`src/rtl/vga_plot_arbiter.sv`:
```
// vga_plot_arbiter
//   Shares the single pixel-write port of vga_adapter among NREQ drawing engines.
//   Index 0 has the highest priority. Ownership is non-preemptive and lasts for a
//   whole job: an engine keeps the port until it drops its request, so frame jobs
//   never interleave.
//
//   Owner pixels are registered onto the vga_* outputs with a latency of one cycle.
//   Pixels with x >= XMAX or y >= YMAX are dropped. After an owner releases the
//   port, one gap cycle with no grant follows before the next owner is granted.
//
//   A watchdog takes the port back from an owner that goes TIMEOUT cycles without
//   plotting. That owner gets a sticky timeout flag. It is also masked until its
//   request has been seen low. TIMEOUT = 0 disables the watchdog.
//
// Parameters
//   NREQ     number of requesters
//   TIMEOUT  idle cycles before an owner's grant is revoked (0 = off)
//   XMAX     screen width
//   YMAX     screen height
//
// Ports
//   clock       in   system clock
//   resetn      in   asynchronous active-low reset
//   req         in   level request per engine, held for the whole job
//   plot_in     in   per-engine pixel strobe
//   x_in        in   packed x, requester i on [9i+8:9i]
//   y_in        in   packed y, requester i on [8i+7:8i]
//   colour_in   in   packed colour, requester i on [3i+2:3i]
//   gnt         out  registered one-hot grant
//   vga_x       out  x to vga_adapter (held while vga_plot is low)
//   vga_y       out  y to vga_adapter (held while vga_plot is low)
//   vga_colour  out  colour to vga_adapter (held while vga_plot is low)
//   vga_plot    out  plot strobe to vga_adapter
//   busy        out  high while any grant is held
//   pix_cnt     out  pixels forwarded in the current grant (saturating)
//   to_flag     out  sticky per-requester timeout flags

module vga_plot_arbiter #(
  parameter int unsigned NREQ    = 3,
  parameter int unsigned TIMEOUT = 1023,
  parameter int unsigned XMAX    = 320,
  parameter int unsigned YMAX    = 240
) (
  input  logic                clock,
  input  logic                resetn,
  input  logic [NREQ-1:0]     req,
  input  logic [NREQ-1:0]     plot_in,
  input  logic [9*NREQ-1:0]   x_in,
  input  logic [8*NREQ-1:0]   y_in,
  input  logic [3*NREQ-1:0]   colour_in,
  output logic [NREQ-1:0]     gnt,
  output logic [8:0]          vga_x,
  output logic [7:0]          vga_y,
  output logic [2:0]          vga_colour,
  output logic                vga_plot,
  output logic                busy,
  output logic [16:0]         pix_cnt,
  output logic [NREQ-1:0]     to_flag
);

  localparam int unsigned OWN_W  = (NREQ > 1) ? $clog2(NREQ) : 1;
  // The idle counter only has to reach TIMEOUT. The +2 keeps the width at
  // least 1 when TIMEOUT is 0 or 1.
  localparam int unsigned IDLE_W = $clog2(TIMEOUT + 2);
  localparam logic [IDLE_W-1:0] TO_VAL = IDLE_W'(TIMEOUT);
  localparam bit WDOG_EN = (TIMEOUT != 0);
  // Limits are one bit wider than the coordinates so XMAX = 512 or YMAX = 256 still fit.
  localparam logic [9:0] XLIM = 10'(XMAX);
  localparam logic [8:0] YLIM = 9'(YMAX);

  localparam logic [1:0] ST_IDLE = 2'd0;
  localparam logic [1:0] ST_OWN  = 2'd1;
  localparam logic [1:0] ST_GAP  = 2'd2;

  logic [1:0]        r_state,   r_state_d;
  logic [OWN_W-1:0]  r_owner,   r_owner_d;
  logic [NREQ-1:0]   r_gnt,     r_gnt_d;
  logic [NREQ-1:0]   r_mask,    r_mask_d;
  logic [NREQ-1:0]   r_to_flag, r_to_flag_d;
  logic [8:0]        r_x,       r_x_d;
  logic [7:0]        r_y,       r_y_d;
  logic [2:0]        r_c,       r_c_d;
  logic              r_plot,    r_plot_d;
  logic [16:0]       r_pix,     r_pix_d;
  logic [IDLE_W-1:0] r_idle,    r_idle_d;

  logic [NREQ-1:0]   w_elig;
  logic              w_any;
  logic [NREQ-1:0]   w_pick_oh;
  logic [OWN_W-1:0]  w_pick;
  logic              w_own_req;
  logic              w_own_plot;
  logic [8:0]        w_own_x;
  logic [7:0]        w_own_y;
  logic [2:0]        w_own_c;
  logic              w_on_screen;
  logic [IDLE_W-1:0] w_idle_inc;
  logic              w_timeout;

  // Masked requesters stay ineligible until their request has been seen low.
  assign w_elig    = req & ~r_mask;
  assign w_any     = |w_elig;
  // Isolate the lowest set bit, which is the highest-priority eligible requester.
  assign w_pick_oh = w_elig & ~(w_elig - NREQ'(1));

  always_comb begin
    w_pick = '0;
    for (int i = NREQ - 1; i >= 0; i--) begin
      if (w_elig[i]) w_pick = OWN_W'(i);
    end
  end

  // Mux the owner's request and pixel fields out of the packed inputs.
  always_comb begin
    w_own_req  = 1'b0;
    w_own_plot = 1'b0;
    w_own_x    = '0;
    w_own_y    = '0;
    w_own_c    = '0;
    for (int i = 0; i < NREQ; i++) begin
      if (r_owner == OWN_W'(i)) begin
        w_own_req  = req[i];
        w_own_plot = plot_in[i];
        w_own_x    = x_in[9*i +: 9];
        w_own_y    = y_in[8*i +: 8];
        w_own_c    = colour_in[3*i +: 3];
      end
    end
  end

  assign w_on_screen = ({1'b0, w_own_x} < XLIM) && ({1'b0, w_own_y} < YLIM);
  assign w_idle_inc  = r_idle + IDLE_W'(1);
  assign w_timeout   = WDOG_EN && !w_own_plot && (w_idle_inc == TO_VAL);

  always_comb begin
    r_state_d   = r_state;
    r_owner_d   = r_owner;
    r_gnt_d     = r_gnt;
    r_mask_d    = r_mask & req;
    r_to_flag_d = r_to_flag;
    r_x_d       = r_x;
    r_y_d       = r_y;
    r_c_d       = r_c;
    r_plot_d    = 1'b0;
    r_pix_d     = r_pix;
    r_idle_d    = r_idle;

    case (r_state)
      // The gap cycle already has gnt low. Arbitrating on its exit edge makes
      // the hand-over two edges after the previous owner dropped its request.
      ST_IDLE, ST_GAP: begin
        if (w_any) begin
          r_owner_d = w_pick;
          r_gnt_d   = w_pick_oh;
          r_pix_d   = '0;
          r_idle_d  = '0;
          r_state_d = ST_OWN;
        end else begin
          r_state_d = ST_IDLE;
        end
      end

      ST_OWN: begin
        // A pixel strobed in the same cycle as the request falls is still forwarded.
        if (w_own_plot && w_on_screen) begin
          r_plot_d = 1'b1;
          r_x_d    = w_own_x;
          r_y_d    = w_own_y;
          r_c_d    = w_own_c;
          if (r_pix != '1) r_pix_d = r_pix + 17'd1;
        end
        r_idle_d = w_own_plot ? '0 : w_idle_inc;

        if (!w_own_req) begin
          r_gnt_d   = '0;
          r_state_d = ST_GAP;
        end else if (w_timeout) begin
          // While in OWN, r_gnt is the one-hot owner.
          r_gnt_d     = '0;
          r_to_flag_d = r_to_flag | r_gnt;
          r_mask_d    = (r_mask & req) | r_gnt;
          r_state_d   = ST_GAP;
        end
      end

      default: begin
        r_gnt_d   = '0;
        r_state_d = ST_IDLE;
      end
    endcase
  end

  always_ff @(posedge clock or negedge resetn) begin
    if (!resetn) begin
      r_state   <= ST_IDLE;
      r_owner   <= '0;
      r_gnt     <= '0;
      r_mask    <= '0;
      r_to_flag <= '0;
      r_x       <= '0;
      r_y       <= '0;
      r_c       <= '0;
      r_plot    <= 1'b0;
      r_pix     <= '0;
      r_idle    <= '0;
    end else begin
      r_state   <= r_state_d;
      r_owner   <= r_owner_d;
      r_gnt     <= r_gnt_d;
      r_mask    <= r_mask_d;
      r_to_flag <= r_to_flag_d;
      r_x       <= r_x_d;
      r_y       <= r_y_d;
      r_c       <= r_c_d;
      r_plot    <= r_plot_d;
      r_pix     <= r_pix_d;
      r_idle    <= r_idle_d;
    end
  end

  assign gnt        = r_gnt;
  assign busy       = |r_gnt;
  assign vga_x      = r_x;
  assign vga_y      = r_y;
  assign vga_colour = r_c;
  assign vga_plot   = r_plot;
  assign pix_cnt    = r_pix;
  assign to_flag    = r_to_flag;

endmodule
```
`config.mk`:
```
export PLATFORM = ihp-sg13g2
export DESIGN_NAME = vga_plot_arbiter
export DESIGN_NICKNAME = d
export VERILOG_FILES = /design/src/rtl/vga_plot_arbiter.sv
export SDC_FILE = /design/constraint.sdc
export NUM_CORES = 1
export LEC_CHECK = 0
export BUFFER_PORTS_ARGS = -buffer_cell sg13g2_buf_4
export CAP_MARGIN = 0
export CORE_UTILIZATION = 55
export DETAILED_ROUTE_END_ITERATION = 12
export PLACE_DENSITY = 0.95
export SYNTH_ARGS = -nofsm -noshare
export SYNTH_HDL_FRONTEND = slang
export SYNTH_SLANG_ARGS = --single-unit
```
`constraint.sdc`:
```
create_clock -name clock -period 4.4 [get_ports clock]
set_input_delay 0.44 -clock clock [delete_from_list [all_inputs] [get_ports clock]]
set_output_delay 0.44 -clock clock [all_outputs]
set_load 0.01 [all_outputs]
```
---- After elaboration in Yosys (flattened, before gate mapping) ----
Cells that the tools add are included.
cells by class
  reductions and logical operators ........ 16
  $lt $le $gt $ge ......................... 2
  bitwise operators ....................... 7
  mux-type cells .......................... 38
  equality and inequality tests ........... 10
  add/sub/neg operators ................... 3
operators with widths
  kind                                               count
  2-to-1 mux 17 bit                                  3
  case mux 17 bit (2 select lines)                   1
  2-to-1 mux 3 bit                                   9
  2-to-1 mux 9 bit                                   3
  2-to-1 mux 8 bit                                   3
  2-to-1 mux 11 bit                                  2
  case mux 11 bit (2 select lines)                   1
  adder 17 x 1 -> 17 bit, second input constant      1
  inequality test 17 bit, second input constant      1
  adder 11 x 1 -> 11 bit, second input constant      1
  == test 11 x 10 -> 1 bit, second input constant    1
  2-to-1 mux 2 bit                                   5
  AND 3 bit                                          3
  less-than comparator 9 bit, second input constant  1
  2-to-1 mux 1 bit                                   9
  less-than comparator 8 bit, second input constant  1
  AND reduction 2 bit                                4
  inequality test 2 bit, second input constant       3
  inverter 3 bit                                     2
  bitwise OR 3 bit                                   2
  case mux 3 bit (2 select lines)                    1
  OR reduction 3 bit                                 2
  == test 2 x 1 -> 1 bit, second input constant      2
  == test 2 bit, second input constant               2
  other kinds (10)                                   13
storage, ports and cells
  word-level logic and storage cells ...... 87
  input bits .............................. 68
  register bits after elaboration ......... 62
  output and inout bits ................... 45

---- Depth between registers and ports, before layout ----
Gate-level depths: netlist (run 1).
  depth after elaboration ................. 9
  depth in mapped cells ................... 10
  mapped depth without buffers ............ 6

---- Worst setup path after synthesis (run 1) ----
OpenSTA, ideal clock, no wires.
  path kind ............................... in2reg
  start point ............................. input port y_in[5]
  end point ............................... register r_pix[10], in the netlist pix_cnt[10]
  setup time .............................. 0.119 ns
  cell stages on the path ................. 7
  data arrival time ....................... 1.337 ns
  required time ........................... 4.281 ns
  setup slack ............................. 2.945 ns
  buffers on the path ..................... 1
  cell sequence ........................... mux2_1 -> a22oi_1 -> nor4_1 -> or4_2 -> buf_8 -> mux2_1 -> a21o_1
between the ends
  word-level cells in the longest chain between the ends .. 8
RTL lines
  element                          line  text
  start, declared                  49    input logic [8*NREQ-1:0] y_in,
  2-to-1 mux 8 bit (3 in a row)    121   if (r_owner == OWN_W'(i)) begin
  less-than comparator 8 bit       131   assign w_on_screen = ({1'b0, w_own_x} < XLIM) && ({1'b0, w_own_y} < YLIM);
  logical AND 1 bit                131
  logical AND 1 bit                165   if (w_own_plot && w_on_screen) begin
  inequality test 2 bit (no line)  n/a
  AND reduction 4 bit (no line)    n/a
  end signal, assigned             216   r_pix <= r_pix_d;
  end, declared                    84    logic [16:0] r_pix, r_pix_d;
No other way between the ends.
A chain may end at the register's enable or synchronous reset.

---- Worst setup path after layout (run 1) ----
  start point ............................. register r_owner[1]
  end point ............................... register r_x[2], in the netlist vga_x[2]
between the ends
  word-level cells in the longest chain between the ends .. 8
RTL lines
  element                                                                   line  text
  start, declared                                                           76    logic [OWN_W-1:0] r_owner, r_owner_d;
  start signal, assigned                                                    208   r_owner <= r_owner_d;
  logical NOT 2 bit                                                         121
  2-to-1 mux 9 bit or 2-to-1 mux 8 bit (tied branches) (3 in a row)         121
  less-than comparator 9 bit or less-than comparator 8 bit (tied branches)  131
  logical AND 1 bit                                                         131
  logical AND 1 bit                                                         165
  AND reduction 2 bit (no line)                                             n/a
  end signal, assigned                                                      212   r_x <= r_x_d;
  end, declared                                                             80    logic [8:0] r_x, r_x_d;
Several ways; a longest one is shown, not always the timed one.

==> results_tabular.tex, run 1 <==
\begin{tabular}{lr}
\hline
Metric & Value \\
\hline
\multicolumn{2}{l}{\textbf{Place}} \\
Number of buffer cells added on primary ports & 112 \\
Global placement routability congestion & 0.489 \\
DPL Wire Length & 11.3 mm \\
Placed standard-cell area & 0.00769 mm² \\
\multicolumn{2}{l}{\textbf{Route}} \\
Sum of Metal3 wire segment lengths after detailed routing & 6.45 mm \\
Metal2 Wirelength & 7.50 mm \\
Detailed Routing Iterations Pass 1 & 4 \\
Final WL & 14.4 mm \\
DRC violation total after the first TritonRoute iteration & 281 \\
Number of remaining DRC errors & 0 \\
Via count & 3223 \\
Wire length per cell & 29.1 µm \\
Routed wl Metal4 & 426 µm \\
Number of routed nets with antenna violations & 0 \\
Vias/cell & 6.51 \\
\multicolumn{2}{l}{\textbf{Final layout}} \\
Post-route cell area & 0.00810 mm² \\
\# fillers & 403 \\
Layout overhead on the synthesized area & 32.5\% \\
Post-layout net count & 563 \\
Layout cell share with drive strength beyond 1 & 27.1\% \\
Final antenna diode count & 0 \\
Utilization after layout & 75.5\% \\
\multicolumn{2}{l}{\textbf{Timing}} \\
RSZ-0062 raised after global routing & false \\
Final worst hold slack & 0.285 ns \\
Transition time at the pin with the least slew margin & 0.511 ns \\
Final Hold Fails & 0 \\
Remaining max-slew budget at the tightest pin & 79.6\% \\
TNS Setup & 0 ns \\
Max frequency & 0.428 GHz \\
Final Critical Period & 2.34 ns \\
Setup skew after layout & 0.00380 ns \\
Final clock period utilization by the worst path & 53.1\% \\
Total of endpoints with negative setup slack in the final report & 0 \\
Pins over their fanout limit & 1 \\
Final Max Tran Viols & 0 \\
\multicolumn{2}{l}{\textbf{Floorplan}} \\
Tapcells inserted & 0 \\
Floorplan die area & 0.0197 mm² \\
Horizontal die dimension & 140 µm \\
Initial cell density of the core & 57.0\% \\
Core area & 0.0107 mm² \\
Chip Height & 140 µm \\
Boundary pin count & 113 \\
Standard-cell row count & 27 \\
\multicolumn{2}{l}{\textbf{Logic synthesis}} \\
Distinct cells, synth & 30 \\
Number of warnings printed during yosys synthesis & 1 \\
Post-Syn Area & 0.00611 mm² \\
Number of nets produced by synthesis & 422 \\
Share of the synthesized area in the top cell type & 49.7\% \\
Synthesized area divided by synthesized cell count & 17.3 µm² \\
Post-synthesis instance total & 354 \\
Number of storage elements in the synthesis netlist & 62 \\
Yosys top cell by area & dfrbpq\_1 \\
Cell types occupying the most area after synthesis & dfrbpq\_1 50\%, mux2\_1 7.4\%, a21oi\_1 5.0\% \\
Sequential fraction of the synthesis area & 49.7\% \\
\multicolumn{2}{l}{\textbf{Setup path}} \\
Worst-path cell with the longest stage delay & nor4\_1 \\
Kind of cell adding the most delay to the critical path & buffers and inverters \\
CP Data Arrival Time & 2.53 ns \\
Critical Path End Type & flop \\
Chain of cells forming the critical path & buf\_1 -> buf\_1 -> mux2\_1 -> a22oi\_1 -> a21oi\_2 -> nor4\_1 -> buf\_1 -> buf\_1 -> nor2\_1 -> a21oi\_1 \\
Critical path data required time & 4.59 ns \\
Crit path largest cell delay & 0.42 ns \\
Worst Path Max Fanout & 8 \\
Worst setup path category & flop to flop \\
Top cell by count, worst path & buf\_1 \\
Crit path launch type & flop \\
Critical path buffers and inverters & 4 \\
\multicolumn{2}{l}{\textbf{Global routing}} \\
Remaining global-route overflow & 0 \\
Pin count of the biggest net entering global routing & 17 \\
Number of antenna violations at the first check in global routing & 0 \\
First-pass GRT wire length & 22.1 mm \\
Via count of the first global-routing pass & 3138 \\
Total track usage & 9.97\% \\
\multicolumn{2}{l}{\textbf{CTS}} \\
TritonCTS sink count & 62 \\
Clock-pin transition on the worst setup and hold timing paths & 0.03 ns \\
Clock tree from TritonCTS & done \\
Root cell of the clock tree & buf\_4 \\
Clock latency at the later pin of the worst-skew pair & 0.33 ns \\
Buffers from clock root to sink, at most & 2 \\
TritonCTS Buffers & 17 \\
Number of gates resized after cts & 0 \\
Count of buffers added by post-CTS timing repair for setup & 0 \\
Htree depth & 4 \\
CTS hold repair buffers & 0 \\
\multicolumn{2}{l}{\textbf{Job}} \\
Max capacitance violation total & 0 \\
\multicolumn{2}{l}{\textbf{Power}} \\
LEAKAGE & 243 nW \\
Peak supply drop & 0.00450 V \\
Power density normalized to cell area & 260 mW/mm² \\
\multicolumn{2}{l}{\textbf{Run status}} \\
Violated checks & fanout limit \\
Result of the run & finished, violations left \\
\multicolumn{2}{l}{\textbf{Min path}} \\
Class of the tightest hold or removal check & flop to flop \\
\hline
\end{tabular}
-- final timing paths --
path / start / end / slack [ns] / cells after the start
max: r_owner[1]$_DFFE_PN0P_ / vga_x[2]$_DFFE_PN0P_ / 2.06 / 10
min in group asynchronous: resetn / r_idle[10]$_DFFE_PN0P_ / 0.32 / 1
max in group asynchronous: resetn / vga_x[1]$_DFFE_PN0P_ / 3.31 / 4
max reg2reg: r_owner[1]$_DFFE_PN0P_ / vga_x[2]$_DFFE_PN0P_ / 2.06 / 10
min: to_flag[1]$_DFFE_PN0P_ / to_flag[1]$_DFFE_PN0P_ / 0.29 / 1
min reg2reg: to_flag[1]$_DFFE_PN0P_ / to_flag[1]$_DFFE_PN0P_ / 0.29 / 1
-- layer usage --
layer | track usage (%) | share of wire (%) | vias to the layer above
Metal1 | - | - | 1609
Metal2 | 25.9 | 52 | 1511
Metal3 | 15.1 | 45 | 97
Metal4 | 0.0944 | 3.0 | 6
Metal5 | 0 | 0.076 | -
-- per-stage QoR --
step	power [mW]	cells	setup WS (ns)
after floorplan	1.42	354	2.94
after global placement	1.63	476	2.33
after detailed placement	1.67	476	2.13
after CTS	2.11	495	2.09
after global routing	2.20	495	1.81
final	2.11	495	2.06
-- layout by cell type, fill, tap and decap left out, drive strengths merged --
cell type and instances:
a21o 21, a21oi 35, a22oi 22, and2 6, and3 1, and4 3
buf 158, dfrbpq 62, inv 11, mux2 25, nand2 24, nand2b 12
nand3 20, nand3b 1, nand4 7, nor2 25, nor2b 8, nor3 6
nor4 6, o21ai 27, or2 7, or4 1, xnor2 2, xor2 5
-- cell usage after synthesis --
master / number
buf_8: 2
and2_1: 6
buf_1: 11
nand2_1: 24
a22oi_1: 22
nor2_1: 25
and3_1: 1
nand4_1: 7
nor2b_1: 7
inv_1: 9
nor3_1: 6
xnor2_1: 2
o21ai_1: 27
nand3_1: 20
buf_16: 2
dfrbpq_1: 62
a21oi_2: 1
a21oi_1: 34
buf_2: 4
or4_2: 1
nand2b_1: 12
xor2_1: 5
nand3b_1: 1
nor4_2: 2
a21o_1: 21
nor4_1: 4
mux2_1: 25
nor2b_2: 1
or2_1: 7
and4_1: 3
-- kinds of logic after synthesis --
logic type,count (synthesis),share of synthesized area (%)
muxes,25,7.42
buffers and inverters,28,4.96
xor gates and xnor gates,7,1.66
and+or+nand+nor,127,18.7
AOI/OAI and AO/OA,105,17.6
DFF,62,49.7
-- area by class of cell --
cell class	count	area [µm²]	area share (%)
clock buffer	17	392	4.84
clock inverter	2	10.9	0.134
inverter	9	49.0	0.605
multi-input combinational	264	2770	34.2
timing repair buffer	141	1840	22.7
sequential	62	3040	37.5
-- registers in the layout (all words and copies together), names as in the netlist --
name	cells
gnt	3
pix_cnt	17
r_idle	11
r_mask	3
r_owner	2
r_state	2
to_flag	3
vga_colour	3
vga_plot	1
vga_x	9
vga_y	8
-- worst register-to-register path: stages (launching register included) --
cell and delay (ns):
dfrbpq_1 0.22, buf_1 0.21, buf_1 0.25, mux2_1 0.22
a22oi_1 0.14, a21oi_2 0.11, nor4_1 0.42, buf_1 0.27
buf_1 0.20, nor2_1 0.08, a21oi_1 0.09
-- power breakdown --
part	total, mW	switching, mW	internal, mW
clock	0.426	0.151	0.274
sequential	1.01	0.0613	0.949
combinational	0.671	0.362	0.309
total	2.11	0.575	1.53
No activity file was read; power rests on OpenSTA's default activity.
==> run 2, diff against run 1 <==
- CORE_UTILIZATION: 55 -> 53
- PLACE_DENSITY: 0.95 -> 0.92
- clock period: 4.4 -> 2.31 ns (I/O delays scaled with it)
==> results_tabular.tex, run 2 (synthesis results as in run 1) <==
\begin{tabular}{lr}
\hline
Metric & Value \\
\hline
\multicolumn{2}{l}{\textbf{Timing}} \\
Remaining max-slew budget at the tightest pin & 84.4\% \\
RSZ-0062 raised after global routing & false \\
Final clock period utilization by the worst path & 82.3\% \\
Setup skew after layout & 0.00733 ns \\
Max frequency & 0.526 GHz \\
Total of endpoints with negative setup slack in the final report & 0 \\
Final Hold Fails & 0 \\
Final Max Tran Viols & 0 \\
Transition time at the pin with the least slew margin & 0.391 ns \\
Pins over their fanout limit & 1 \\
TNS Setup & 0 ns \\
Final Critical Period & 1.90 ns \\
\multicolumn{2}{l}{\textbf{Route}} \\
Wire length per cell & 27.9 µm \\
Detailed Routing Iterations Pass 1 & 4 \\
Via count & 3165 \\
Vias/cell & 6.36 \\
Number of routed nets with antenna violations & 0 \\
DRC violation total after the first TritonRoute iteration & 247 \\
Number of remaining DRC errors & 0 \\
Final WL & 13.9 mm \\
\multicolumn{2}{l}{\textbf{Setup path}} \\
Worst Reg2Reg Path Length in Cells & 9 \\
Critical path buffers and inverters & 3 \\
Worst-path cell with the longest stage delay & nor4\_1 \\
Cell count along the critical path & 9 \\
Reg-to-reg setup timing slack & 0.41 ns \\
Worst Path Max Fanout & 8 \\
CP Data Arrival Time & 2.09 ns \\
Chain of cells forming the critical path & buf\_1 -> mux2\_1 -> a22oi\_1 -> nor4\_1 -> nor4\_1 -> buf\_1 -> buf\_1 -> nor2\_1 -> a21oi\_1 \\
Top cell by count, worst path & buf\_1 \\
Worst setup path category & flop to flop \\
Critical path data required time & 2.50 ns \\
Crit path launch type & flop \\
Crit path largest cell delay & 0.29 ns \\
Critical Path End Type & flop \\
Kind of cell adding the most delay to the critical path & buffers and inverters \\
\multicolumn{2}{l}{\textbf{Final layout}} \\
\# fillers & 486 \\
Layout cell share with drive strength beyond 1 & 27.3\% \\
Commonest cells after routing, fill and taps aside & 113 x buf\_4, 62 x dfrbpq\_1, 34 x a21oi\_1, 30 x buf\_1, 27 x o21ai\_1 \\
Max reg flops & 17 \\
Final antenna diode count & 0 \\
Most frequent standard cell in the layout excluding fill and tap cells & buf\_4 \\
Layout overhead on the synthesized area & 32.9\% \\
Final cell count without fillers & 498 \\
Post-layout net count & 566 \\
\multicolumn{2}{l}{\textbf{CTS}} \\
Clock latency at the later pin of the worst-skew pair & 0.33 ns \\
Buffers from clock root to sink, at most & 2 \\
CTS hold repair buffers & 0 \\
TritonCTS sink count & 62 \\
Clock-pin transition on the worst setup and hold timing paths & 0.03 ns \\
Number of gates resized after cts & 0 \\
Clock tree from TritonCTS & done \\
Count of buffers added by post-CTS timing repair for setup & 0 \\
Htree depth & 4 \\
Root cell of the clock tree & buf\_4 \\
TritonCTS Buffers & 17 \\
\multicolumn{2}{l}{\textbf{Place}} \\
DPL Wire Length & 11.2 mm \\
Placed cell count & 479 \\
Global placement routability congestion & 0.483 \\
Number of buffer cells added on primary ports & 112 \\
\multicolumn{2}{l}{\textbf{Floorplan}} \\
Tapcells inserted & 0 \\
Boundary pin count & 113 \\
Floorplan die area & 0.0203 mm² \\
Horizontal die dimension & 142 µm \\
Initial cell density of the core & 54.0\% \\
Standard-cell row count & 28 \\
Chip Height & 142 µm \\
Core area & 0.0113 mm² \\
\multicolumn{2}{l}{\textbf{Power}} \\
LEAKAGE & 272 nW \\
Peak supply drop & 0.00626 V \\
Power density normalized to cell area & 492 mW/mm² \\
\multicolumn{2}{l}{\textbf{Global routing}} \\
Total track usage & 9.33\% \\
First-pass GRT wire length & 21.3 mm \\
Pin count of the biggest net entering global routing & 17 \\
Remaining global-route overflow & 0 \\
Number of antenna violations at the first check in global routing & 0 \\
Via count of the first global-routing pass & 3173 \\
\multicolumn{2}{l}{\textbf{Min path}} \\
Class of the tightest hold or removal check & primary input to flop \\
Number of stages on the worst hold path & 3 \\
\multicolumn{2}{l}{\textbf{Run status}} \\
Result of the run & finished, violations left \\
Violated checks & fanout limit \\
\multicolumn{2}{l}{\textbf{Job}} \\
Max capacitance violation total & 0 \\
\hline
\end{tabular}
run 2: path summary, 6_finish.rpt:
path                                   startpoint                      to
max                        r_owner[1]$_DFFE_PN0P_    vga_y[3]$_DFFE_PN0P_
min                                        req[2]     r_mask[2]$_DFF_PN0_
max reg2reg                r_owner[1]$_DFFE_PN0P_    vga_y[3]$_DFFE_PN0P_
min reg2reg                to_flag[1]$_DFFE_PN0P_  to_flag[1]$_DFFE_PN0P_
max in group asynchronous                  resetn      vga_plot$_DFF_PN0_
min in group asynchronous                  resetn   r_idle[5]$_DFFE_PN0P_
run 2: final cells by class:
type	count	area [µm²]	area share [%]
clock buffer	17	392	4.82
clock inverter	2	10.9	0.134
inverter	9	49.0	0.603
multi-input combinational	264	2770	34.1
sequential	62	3040	37.4
timing repair buffer	144	1860	22.9
run 2: layer usage:
metal	routed length [µm]	track usage, %	up-vias
Metal5	0	0	-
Metal4	415	0.277	0
Metal3	6360	14.5	87
Metal2	7140	23.6	1473
Metal1	-	-	1605
run 2: where the power goes:
| part | internal (mW) | switching (mW) |
|---|---|---|
| logic | 0.595 | 0.655 |
| registers | 1.81 | 0.122 |
| clock network | 0.523 | 0.292 |
| total | 2.92 | 1.07 |
run 2: metrics by stage:
stage	util, %	instance area [µm²]	setup slack (ns)	hold WS [ns]	power [mW]
after floorplan	-	6110	0.894	0.265	2.70
after global placement	68.1	7720	0.589	0.275	3.12
after detailed placement	68.1	7720	0.474	0.279	3.16
after CTS	71.7	8120	0.420	0.0517	4.00
after global routing	71.7	8120	0.245	0.0438	4.18
final	71.7	8120	0.410	0.0665	3.99
run 2: tightest hold or removal path: stages:
cell and delay (ns):
buf_4 0.06, nand2_1 0.03, o21ai_1 0.04
